==> config.mk <==
export PLATFORM = asap7
export DESIGN_NAME = mux4_sel_reg
export DESIGN_NICKNAME = d
export VERILOG_FILES = /design/src/rtl/mux4_pkg.sv /design/src/rtl/mux4_sel_comb.sv /design/src/rtl/mux4_sel_reg.sv
export SDC_FILE = /design/constraint.sdc
export NUM_CORES = 1
export LEC_CHECK = 0
export ABC_AREA = 1
export BUFFER_PORTS_ARGS = -buffer_cell BUFx4_ASAP7_75t_R
export CORE_ASPECT_RATIO = 0.75
export CORE_UTILIZATION = 25
export CORNER = TC
export DETAILED_ROUTE_END_ITERATION = 10
export GPL_ROUTABILITY_DRIVEN = 0
export RECOVER_POWER = 25
export SYNTH_ARGS = -nofsm -noshare
export SYNTH_HDL_FRONTEND = slang
export SYNTH_SLANG_ARGS = --single-unit
==> constraint.sdc <==
# times in ps, capacitances in fF
create_clock -name clk -period 185 [get_ports clk]
set_input_delay 9.25 -clock clk [delete_from_list [all_inputs] [get_ports clk]]
set_output_delay 9.25 -clock clk [all_outputs]
set_load 5 [all_outputs]
==> src/rtl/mux4_pkg.sv <==
// Shared constants for the registered 4:1 operand-select mux.
package mux4_pkg;

  localparam logic [1:0] SEL_A = 2'd0;
  localparam logic [1:0] SEL_B = 2'd1;
  localparam logic [1:0] SEL_C = 2'd2;
  localparam logic [1:0] SEL_D = 2'd3;

  localparam int unsigned D_SHIFT = 1;

endpackage

==> src/rtl/mux4_sel_comb.sv <==
// Combinational operand selector; the D leg is shifted left by D_SHIFT with zero fill.
module mux4_sel_comb
  import mux4_pkg::*;
#(
  parameter int unsigned WIDTH = 32
) (
  input  logic [WIDTH-1:0] A,
  input  logic [WIDTH-1:0] B,
  input  logic [WIDTH-1:0] C,
  input  logic [WIDTH-1:0] D,
  input  logic [1:0]       sel,
  output logic [WIDTH-1:0] sel_result_c
);

  logic [WIDTH-1:0] w_d_shifted;

  // MSB of D falls off the top; no carry-out is kept.
  assign w_d_shifted = D << D_SHIFT;

  // Only the addressed leg reaches the output, so X on other legs stays contained.
  always_comb begin
    sel_result_c = '0;
    unique case (sel)
      SEL_A: sel_result_c = A;
      SEL_B: sel_result_c = B;
      SEL_C: sel_result_c = C;
      SEL_D: sel_result_c = w_d_shifted;
      default: sel_result_c = '0;
    endcase
  end

endmodule

==> src/rtl/mux4_sel_reg.sv <==
// Registered 4:1 operand-select stage with one cycle of valid-qualified latency.
// Optional even-parity output O_par is built when MUX4_PARITY_EN is defined.
module mux4_sel_reg
  import mux4_pkg::*;
#(
  parameter int unsigned WIDTH = 32
) (
  input  logic             clk,
  input  logic             rst_n,
  input  logic [WIDTH-1:0] A,
  input  logic [WIDTH-1:0] B,
  input  logic [WIDTH-1:0] C,
  input  logic [WIDTH-1:0] D,
  input  logic [1:0]       sel,
  input  logic             in_valid,
  output logic [WIDTH-1:0] O,
  output logic             out_valid
`ifdef MUX4_PARITY_EN
  ,
  output logic             O_par
`endif
);

  logic [WIDTH-1:0] w_sel_result;
  logic [WIDTH-1:0] r_o;
  logic             r_out_valid;

  mux4_sel_comb #(
    .WIDTH (WIDTH)
  ) u_sel (
    .A            (A),
    .B            (B),
    .C            (C),
    .D            (D),
    .sel          (sel),
    .sel_result_c (w_sel_result)
  );

  // Data holds when idle; valid is a single-cycle pulse per capture.
  always_ff @(posedge clk) begin
    if (!rst_n) begin
      r_o         <= '0;
      r_out_valid <= 1'b0;
    end else if (in_valid) begin
      r_o         <= w_sel_result;
      r_out_valid <= 1'b1;
    end else begin
      r_out_valid <= 1'b0;
    end
  end

  assign O         = r_o;
  assign out_valid = r_out_valid;

`ifdef MUX4_PARITY_EN
  logic r_o_par;

  always_ff @(posedge clk) begin
    if (!rst_n) begin
      r_o_par <= 1'b0;
    end else if (in_valid) begin
      r_o_par <= ^w_sel_result;
    end
  end

  assign O_par = r_o_par;
`endif

endmodule

==> results of run 1 <==
through the flow:
| step | TNS, ps | utilization, % | hold slack [ps] | power (mW) |
|---|---|---|---|---|
| after detailed placement | -0.2889 | 36.58 | 41.77 | 0.5470 |
| after floorplan | 0 | - | 15.06 | 0.4193 |
| after global routing | 0 | 40.39 | 1.325 | 0.8160 |
| final | 0 | 40.39 | 0.7045 | 0.7909 |
| after global placement | 0 | 36.58 | 42.07 | 0.5459 |
| after CTS | 0 | 40.46 | 1.155 | 0.7966 |
critical path, delay by kind of cell (launching register included):
family                 cells  cell delay [ps]
flip-flops                 1               61
buffers and inverters      2               44
sequential cells by signal, summed over array words and instances, names as in the netlist:
register / count
O: 32
out_valid: 1
area by class of cell:
type	instances	area, sq um
fillers	830	99.06
repair buffers	250	23.91
clock buffers	8	1.356
multi-input cells	257	27.41
flip-flops and latches	33	9.623
well taps	82	2.391
inverters	55	2.435
power by group through the flow:
| stage | Clock, mW | Combinational (mW) | Sequential (mW) |
|---|---|---|---|
| after floorplan | 0 | 0.175 | 0.244 |
| after global placement | 0 | 0.300 | 0.246 |
| after detailed placement | 0 | 0.301 | 0.246 |
| after CTS | 0.229 | 0.330 | 0.238 |
| after global routing | 0.236 | 0.341 | 0.239 |
| final | 0.227 | 0.327 | 0.237 |
cells in the mapped netlist (5+ instances only):
cell type / count
AND3x1: 31
AO21x1: 32
AOI21x1: 46
BUFx2: 14
BUFx3: 5
BUFx6f: 8
DFFHQNx1: 33
INVx1: 53
NAND2x1: 51
NAND3x1: 44
NOR2x1: 32
OA21x2: 18
worst max path at each step:
stage               startpoint     to  slack [ps]  depth (start not counted)
floorplan               sel[1]  O[23]          35                          6
finish                    O[0]   O[0]          16                          2
detailed placement      sel[0]   O[6]        -0.2                          5
global route              O[0]   O[0]          12                          2
CTS                       O[0]   O[0]          16                          2
global placement        sel[0]   O[3]           2                          5
routing by layer:
layer	share of wire, %	up-vias	track usage, %
M7	0	-	0
M6	0	0	0
M5	8.9	2	3.749
M4	10	115	2.086
M3	41	296	12.31
M2	40	2052	16.74
M1	-	1666	-
cell families (layout without fill, tap and decap cells):
kind of cell           Yosys count  after routing
AOI/OAI and AO/OA               97             97
buffers and inverters           84            313
DFF                             33             33
and+or+nand+nor                160            160
timing repair:
action | in CTS | in global routing
setup endpoints to repair | 0 | 0
hold buffers | 70 | 0
hold endpoints to repair | 33 | 0
==> flow_metrics.py, run 1 <==
metrics = {
    "sta": {
        "setup_viol": 0,
        "finalClockSkew_ps": 0,
        "timing.slew.headroom_pct": 76.39,
        "post-route-min-period_ps": 169.1,
        "post-route-period-util_pct": 91.43,
        "worstMarginPinSlew_ps": 75.54,
        "grt_setup_unrepaired": "no",
        "hold_violations": 0,
        "final_critical_path_setup_slack_ps": 15.85,
        "timing.fmax_ghz": 5.912,
        "final-max-slew-violation-count": 0,
    },
    "synthesis": {
        "synth_comb_area_leader": "simple AND/OR/NAND/NOR gates",
        "ys_async_sr_fraction_pct": 0,
        "post_synth.cell_area_avg_sq_um": 0.1136,
        "syn_inst": 374,
        "synth_largest_type_area_fraction_pct": 22.66,
        "synthSimpleGateAreaFrac_pct": 40.65,
        "synthDistinctLibCells": 19,
        "seq_area_frac_synth_pct": 22.66,
        "ys.warnings.count": 1,
        "synth_area_sq_um": 42.47,
        "synth_flop_cell": "DFFHQNx1",
        "synth_top_cell_by_area": "DFFHQNx1",
        "synth_nets": 507,
        "synth.top_cells.by_area": "DFFHQNx1 23%, NAND3x1 17%, AOI21x1 13%, NAND2x1 11%, AO21x1 6.6%",
        "post_synth_xor_area_fraction_pct": 0,
        "synth_seq_cells": 33,
        "synth_compound_gate_area_share_pct": 23.89,
        "synth-adder-area-share_pct": 0,
    },
    "detailed_routing": {
        "route.m3.wl_microns": 540,
        "m2_length_microns": 531,
        "drc": 0,
        "vias_per_cell": 6.031,
        "drt_iter0_markers": 43,
        "wl_m4_microns": 139,
        "ant_nets": 0,
        "final_wl_mm": 1.330,
        "drt_pass1_iterations": 3,
        "wire_per_inst_microns": 1.942,
        "number_of_vias_in_the_routed_layout": 4131,
    },
    "hold_path": {
        "timing.hold.worst.start": "C[16]",
        "worstHoldEndpoint": "O[16]",
        "hold_path_depth": 4,
        "worstHoldPathType": "in -> reg",
    },
    "power_and_ir_drop": {
        "pd_cells_mw_per_mm2": 11780,
        "seq_power_share_pct": 30.0,
        "share_comb_of_total_power_pct": 41.3,
        "power.leakage_nw": 58.16,
        "cell_internal_pwr_mw": 0.5468,
        "clk_network_pwr_share_pct": 28.7,
        "switchingPower_mw": 0.2440,
        "power.switching_fraction_pct": 30.86,
        "irDropWorstVdd_uv": 4446,
    },
    "clock_network": {
        "cts-buffers-inserted": 5,
        "clk_pin_slew_ps": 25,
        "clock_tree.buffer_depth": 2,
        "count_of_buffers_added_by_post_cts_timing_repair_for_setup": 0,
        "cts-resized-gates": 0,
        "cts_root_buffer": "BUFx4",
        "source_to_sink_clock_delay_at_the_later_pin_of_the_worst_skew_pair_ps": 54,
        "clock_tree_from_tritoncts": "done",
        "clkSinkCount": 33,
        "ctsHtreeMaxLevel": 2,
    },
    "place": {
        "placed_cell_area_sq_um": 60.78,
        "portBuffers": 164,
        "pre_cts_slack_ps": -0.1627,
        "dp_hpwl_mm": 1.096,
        "post-place-cells": 607,
    },
    "finish": {
        "most_common_cell_after_layout_fill_and_taps_aside": "BUFx4",
        "diodes": 0,
        "layout_common_cells": "169 x BUFx4, 72 x BUFx2, 53 x INVx1, 51 x NAND2x1, 46 x AOI21x1",
        "design_area_sq_um": 67.13,
        "layoutNonFillerInstCount": 685,
        "net_total_in_the_final_layout": 735,
        "syn2layout_area_growth_pct": 58.05,
        "drive_above_1_share_pct": 46.43,
    },
    "setup_path": {
        "worst-endpoint-required_ps": 176,
        "cp_data_arrival_time_ps": 160,
        "worst-r2r-cell-count": 3,
        "timing.critical_path.cells": "INVx1 -> BUFx4",
        "timing.critical_path.fanout_max": 2,
        "endpoint_kind": "output pin",
        "worst-setup-path-type": "reg -> out",
        "regToRegStartpoint": "O[5]",
        "worst_setup_path_start_kind": "flip-flop",
        "setup.reg_to_reg.worst_slack_ps": 56,
        "slowest_delay_ps": 61,
        "worst_path_max_delay_cell": "DFFHQNx1",
        "worstReg2RegEnd": "O[5]",
    },
    "floorplanning": {
        "die_ht_microns": 13.29,
        "floorplan.die_area_sq_um": 226.6,
        "die_w_microns": 17.05,
        "boundaryPins": 166,
        "fp-row-count": 41,
        "start_util_pct": 25.56,
        "core-area_sq_um": 166.2,
    },
    "grt": {
        "globalRouteOverflowTotal": 0,
        "grt_pass1_vias": 4197,
        "grt_start_max_net_pins": 30,
        "groute.usage.overall_pct": 7.054,
        "first_pass_grt_wire_length_mm": 2.034,
    },
    "run": {
        "cap_violations": 0,
    },
    "run_status": {
        "outcome": "complete, no violations",
    },
}
No activity file was read; power rests on OpenSTA's default activity.
==> inputs of run 2 (changes only) <==
Settings changed: BUFFER_PORTS_ARGS -buffer_cell BUFx4_ASAP7_75t_R to -buffer_cell BUFx2_ASAP7_75t_R.
==> flow_metrics.py, run 2 (same netlist as run 1, synthesis figures left out) <==
metrics = {
    "run_status": {
        "outcome": "complete, no violations",
    },
    "detailed_routing": {
        "wl_m4_microns": 124,
        "route.m3.wl_microns": 561,
        "final_wl_mm": 1.296,
        "ant_nets": 0,
        "drc": 0,
        "vias_per_cell": 5.933,
        "drt_iter0_markers": 43,
        "m2_length_microns": 504,
        "wire_per_inst_microns": 1.846,
        "drt_pass1_iterations": 2,
        "number_of_vias_in_the_routed_layout": 4165,
        "highest-signal-layer": "M5",
    },
    "power_and_ir_drop": {
        "power.leakage_nw": 49.87,
        "power.switching_fraction_pct": 34.17,
        "cell_internal_pwr_mw": 0.4668,
        "share_comb_of_total_power_pct": 41.8,
        "seq_power_share_pct": 33.5,
        "switchingPower_mw": 0.2424,
        "clk_network_pwr_share_pct": 24.7,
        "irDropWorstVdd_uv": 2864,
        "pd_cells_mw_per_mm2": 11240,
        "totalPowerFinal_mw": 0.7093,
    },
    "floorplanning": {
        "core-area_sq_um": 166.2,
        "die_ht_microns": 13.29,
        "die_w_microns": 17.05,
        "fp-row-count": 41,
        "start_util_pct": 25.56,
        "floorplan.die_area_sq_um": 226.6,
        "boundaryPins": 166,
    },
    "setup_path": {
        "timing.critical_path.fanout_max": 2,
        "worst_setup_path_start_kind": "flip-flop",
        "worst-endpoint-required_ps": 176,
        "timing.critical_path.cells": "INVx1 -> BUFx2",
        "cp_data_arrival_time_ps": 153,
        "endpoint_kind": "output pin",
        "worst-setup-path-type": "reg -> out",
        "slowest_delay_ps": 57,
        "worst_path_max_delay_cell": "DFFHQNx1",
    },
    "sta": {
        "setup_viol": 0,
        "finalClockSkew_ps": 0,
        "grt_setup_unrepaired": "no",
        "timing.slew.headroom_pct": 60.64,
        "post-route-min-period_ps": 162.5,
        "timing.fmax_ghz": 6.155,
        "worstMarginPinSlew_ps": 126.0,
        "final.setup.tns_ps": 0,
        "post-route-period-util_pct": 87.83,
        "hold_violations": 0,
        "final-max-slew-violation-count": 0,
    },
    "finish": {
        "drive_above_1_share_pct": 48.06,
        "net_total_in_the_final_layout": 752,
        "syn2layout_area_growth_pct": 48.61,
        "postLayoutCoreUtil_pct": 37.98,
        "layout_common_cells": "251 x BUFx2, 52 x INVx1, 51 x NAND2x1, 46 x AOI21x1, 44 x NAND3x1",
        "most_common_cell_after_layout_fill_and_taps_aside": "BUFx2",
        "largest_register_ff_count": 32,
        "diodes": 0,
    },
    "hold_path": {
        "worstHoldPathType": "in -> reg",
    },
    "place": {
        "portBuffers": 164,
        "dp_hpwl_mm": 1.052,
    },
    "grt": {
        "groute.usage.overall_pct": 6.906,
        "first_pass_grt_wire_length_mm": 2.003,
        "globalRouteOverflowTotal": 0,
        "grt_pass1_vias": 4394,
        "grt_start_max_net_pins": 28,
    },
    "clock_network": {
        "count_of_buffers_added_by_post_cts_timing_repair_for_setup": 0,
        "ctsHoldBuffers": 84,
        "cts_root_buffer": "BUFx4",
        "clock_tree.buffer_depth": 2,
        "cts-buffers-inserted": 5,
        "cts-resized-gates": 0,
        "source_to_sink_clock_delay_at_the_later_pin_of_the_worst_skew_pair_ps": 54,
        "clock_tree_from_tritoncts": "done",
        "clk_pin_slew_ps": 22,
        "clkSinkCount": 33,
        "ctsHtreeMaxLevel": 2,
    },
    "run": {
        "cap_violations": 0,
    },
}
-- run 2: cell types whose count changed in the layout (fill, tap and decap cells not counted), moves of 3 or more --
cell,before,now
BUFx3,3,9
BUFx2,72,251
BUFx4,169,5
BUFx6f,10,7
-- run 2: worst paths after layout --
check | startpoint | endpoint | slack (ps) | cells past startpoint
setup / recovery | O[23] | O[23] | 23 | 2
setup reg to reg | O[0] | O[0] | 60 | 3
hold / removal | C[6] | O[6] | 7 | 5
hold reg to reg | O[27] | O[27] | 83 | 3
-- run 2: through the flow --
stage | instances | hold slack, ps | instance area [sq um] | setup WS, ps
after floorplan | 374 | 15.06 | 42.47 | 34.62
after global placement | 610 | 35.05 | 56.09 | 3.479
after detailed placement | 610 | 35.68 | 56.09 | -0.6263
after CTS | 702 | 6.149 | 63.20 | 19.49
after global routing | 702 | 6.031 | 63.12 | 15.32
final | 702 | 7.414 | 63.12 | 22.52
-- run 2: worst max-delay path: cells and delay by family, from the launching register on --
| kind | cells | cell delay [ps] |
|---|---|---|
| buffers and inverters | 2 | 42 |
| DFF | 1 | 57 |
-- run 2: routing by layer --
layer	up-vias	global-route usage, %
M1	1700	-
M2	2079	15.59
M3	284	12.78
M4	102	2.103
M5	0	3.551
M6	0	0
M7	-	0
-- run 2: power by group through the flow --
stage	Combinational, mW	Sequential [mW]	Clock (mW)
after floorplan	0.175	0.244	0
after CTS	0.299	0.238	0.177
after global placement	0.262	0.245	0
final	0.296	0.238	0.175
after global routing	0.311	0.238	0.185
after detailed placement	0.263	0.246	0
-- run 2: layout make-up --
class / instances / area (sq um)
fill: 892 / 103.1
clock buffer: 8 / 0.9914
inverter: 55 / 2.464
timing repair buffer: 267 / 20.24
multi-input combinational: 257 / 27.41
sequential: 33 / 9.623
tap: 82 / 2.391
==> inputs of run 3 (changes only) <==
==> constraint.sdc (replaced) <==
# times in ps, capacitances in fF
create_clock -name clk -period 185 [get_ports clk]
set_input_delay 55.5 -clock clk [delete_from_list [all_inputs] [get_ports clk]]
set_output_delay 55.5 -clock clk [all_outputs]
set_load 5 [all_outputs]
==> flow_metrics.py, run 3 (same netlist as run 1, synthesis figures left out) <==
metrics = {
    "floorplanning": {
        "floorplan.die_area_sq_um": 226.6,
        "die_ht_microns": 13.29,
        "fp-row-count": 41,
        "die_w_microns": 17.05,
        "start_util_pct": 25.56,
        "core-area_sq_um": 166.2,
        "boundaryPins": 166,
    },
    "setup_path": {
        "cp_data_arrival_time_ps": 155,
        "worst-setup-path-type": "reg -> out",
        "worst-r2r-cell-count": 4,
        "worst_setup_path_start_kind": "flip-flop",
        "worst-endpoint-required_ps": 130,
        "worstReg2RegEnd": "O[8]",
        "timing.critical_path.fanout_max": 2,
        "regToRegStartpoint": "O[8]",
        "setup.reg_to_reg.worst_slack_ps": 46,
        "endpoint_kind": "output pin",
    },
    "detailed_routing": {
        "number_of_vias_in_the_routed_layout": 3788,
        "ant_nets": 0,
        "drt_pass1_iterations": 4,
        "wire_per_inst_microns": 1.997,
        "drt_iter0_markers": 53,
        "final_wl_mm": 1.256,
        "vias_per_cell": 6.022,
        "drc": 0,
    },
    "sta": {
        "final_critical_path_setup_slack_ps": -25.13,
        "final.setup.tns_ps": -579.2,
        "final-max-slew-violation-count": 0,
        "holdWs_ps": 20.77,
        "worstMarginPinSlew_ps": 101.3,
        "grt_setup_unrepaired": "yes",
        "setup_viol": 36,
        "post-route-min-period_ps": 210.1,
        "post-route-period-util_pct": 113.6,
        "timing.fmax_ghz": 4.759,
        "timing.slew.headroom_pct": 68.36,
        "finalClockSkew_ps": 0,
        "hold_violations": 0,
    },
    "power_and_ir_drop": {
        "power.leakage_nw": 46.61,
        "pd_cells_mw_per_mm2": 11060,
        "irDropWorstVdd_uv": 3681,
    },
    "finish": {
        "syn2layout_area_growth_pct": 38.07,
        "most_common_cell_after_layout_fill_and_taps_aside": "BUFx2",
        "net_total_in_the_final_layout": 679,
        "diodes": 0,
        "drive_above_1_share_pct": 41.32,
        "layoutNonFillerInstCount": 629,
        "largest_register_ff_count": 32,
        "layout_common_cells": "135 x BUFx2, 52 x INVx1, 50 x NAND2x1, 46 x AOI21x1, 46 x BUFx3",
    },
    "grt": {
        "grt_use_m3_pct": 11.07,
        "grt_start_max_net_pins": 28,
        "busiest_layer": "M2",
        "grt_pass1_vias": 3938,
        "groute.usage.overall_pct": 6.664,
        "globalRoutem4Util_pct": 2.419,
        "globalRouteOverflowTotal": 0,
        "first_pass_grt_wire_length_mm": 1.879,
        "gr_layer_usage_m2_pct": 14.89,
    },
    "clock_network": {
        "clock_tree.buffer_depth": 2,
        "clk_pin_slew_ps": 21,
        "cts-buffers-inserted": 5,
        "clock_tree_from_tritoncts": "done",
        "cts_root_buffer": "BUFx4",
        "clkSinkCount": 33,
        "ctsHtreeMaxLevel": 2,
        "ctsHoldBuffers": 0,
        "source_to_sink_clock_delay_at_the_later_pin_of_the_worst_skew_pair_ps": 55,
    },
    "hold_path": {
        "worstHoldPathType": "in -> reg",
        "worstHoldEndpoint": "out_valid",
        "timing.hold.worst.start": "rst_n",
        "hold_path_depth": 2,
    },
    "run_status": {
        "outcome": "complete, but fails checks",
        "failed_checks": "setup timing",
    },
    "run": {
        "cap_violations": 0,
    },
    "place": {
        "post-place-cells": 617,
        "portBuffers": 164,
        "dp_hpwl_mm": 1.098,
    },
}
-- run 3: cell count changes in the layout (fill, tap and decap cells not counted), moves of 3 or more --
cell,previous run,this run
BUFx10,3,0
BUFx2,251,135
BUFx6f,7,15
BUFx3,9,46
-- run 3: per-layer routing --
metal	wire length (microns)	part of all wire, %
M2	492	39
M3	491	39
M4	125	10
M5	146	12
M6	0	0
M7	0	0
-- run 3: where the power goes --
part / internal, mW / leakage (nW) / switching (mW)
Sequential: 0.229 / 7.49 / 0.00886
Combinational: 0.126 / 38.3 / 0.150
Clock: 0.0647 / 0.801 / 0.0700
-- run 3: layout make-up --
class / count / area (sq um)
multi-input combinational: 257 / 27.47
sequential: 33 / 9.623
timing repair buffer: 194 / 15.94
inverter: 55 / 2.493
tap: 82 / 2.391
clock buffer: 8 / 0.7290
fill: 876 / 107.5
-- run 3: what timing repair did --
item / in CTS / in global routing
setup endpoints to repair: 33 / 33
resized for setup: 33 / 0
endpoints found under the hold margin: 0 / 0
setup buffers: 3 / 1
-- run 3: worst max path at each step --
stage,startpoint,end,cells after the start
CTS,O[27],O[27],2
detailed placement,sel[0],O[21],5
global placement,sel[0],O[5],5
floorplan,sel[1],O[31],7
global route,O[27],O[27],2
finish,O[27],O[27],2
-- run 3: worst max-delay path, stage by stage (launching register included) --
cell	delay (ps)
DFFHQNx1	56
INVx1	17
BUFx3	26
-- run 3: per-stage QoR --
stage | utilization [%] | area (sq um) | power [mW] | setup WS, ps
2_1_floorplan | - | 43.17 | 0.4241 | -2.630
3_3_place_gp | 34.38 | 57.14 | 0.5137 | -40.27
5_1_grt | 35.29 | 58.64 | 0.6734 | -31.45
6_report | 35.29 | 58.64 | 0.6488 | -25.13
4_1_cts | 35.27 | 58.61 | 0.6559 | -25.71
3_5_place_dp | 34.38 | 57.14 | 0.5160 | -43.21
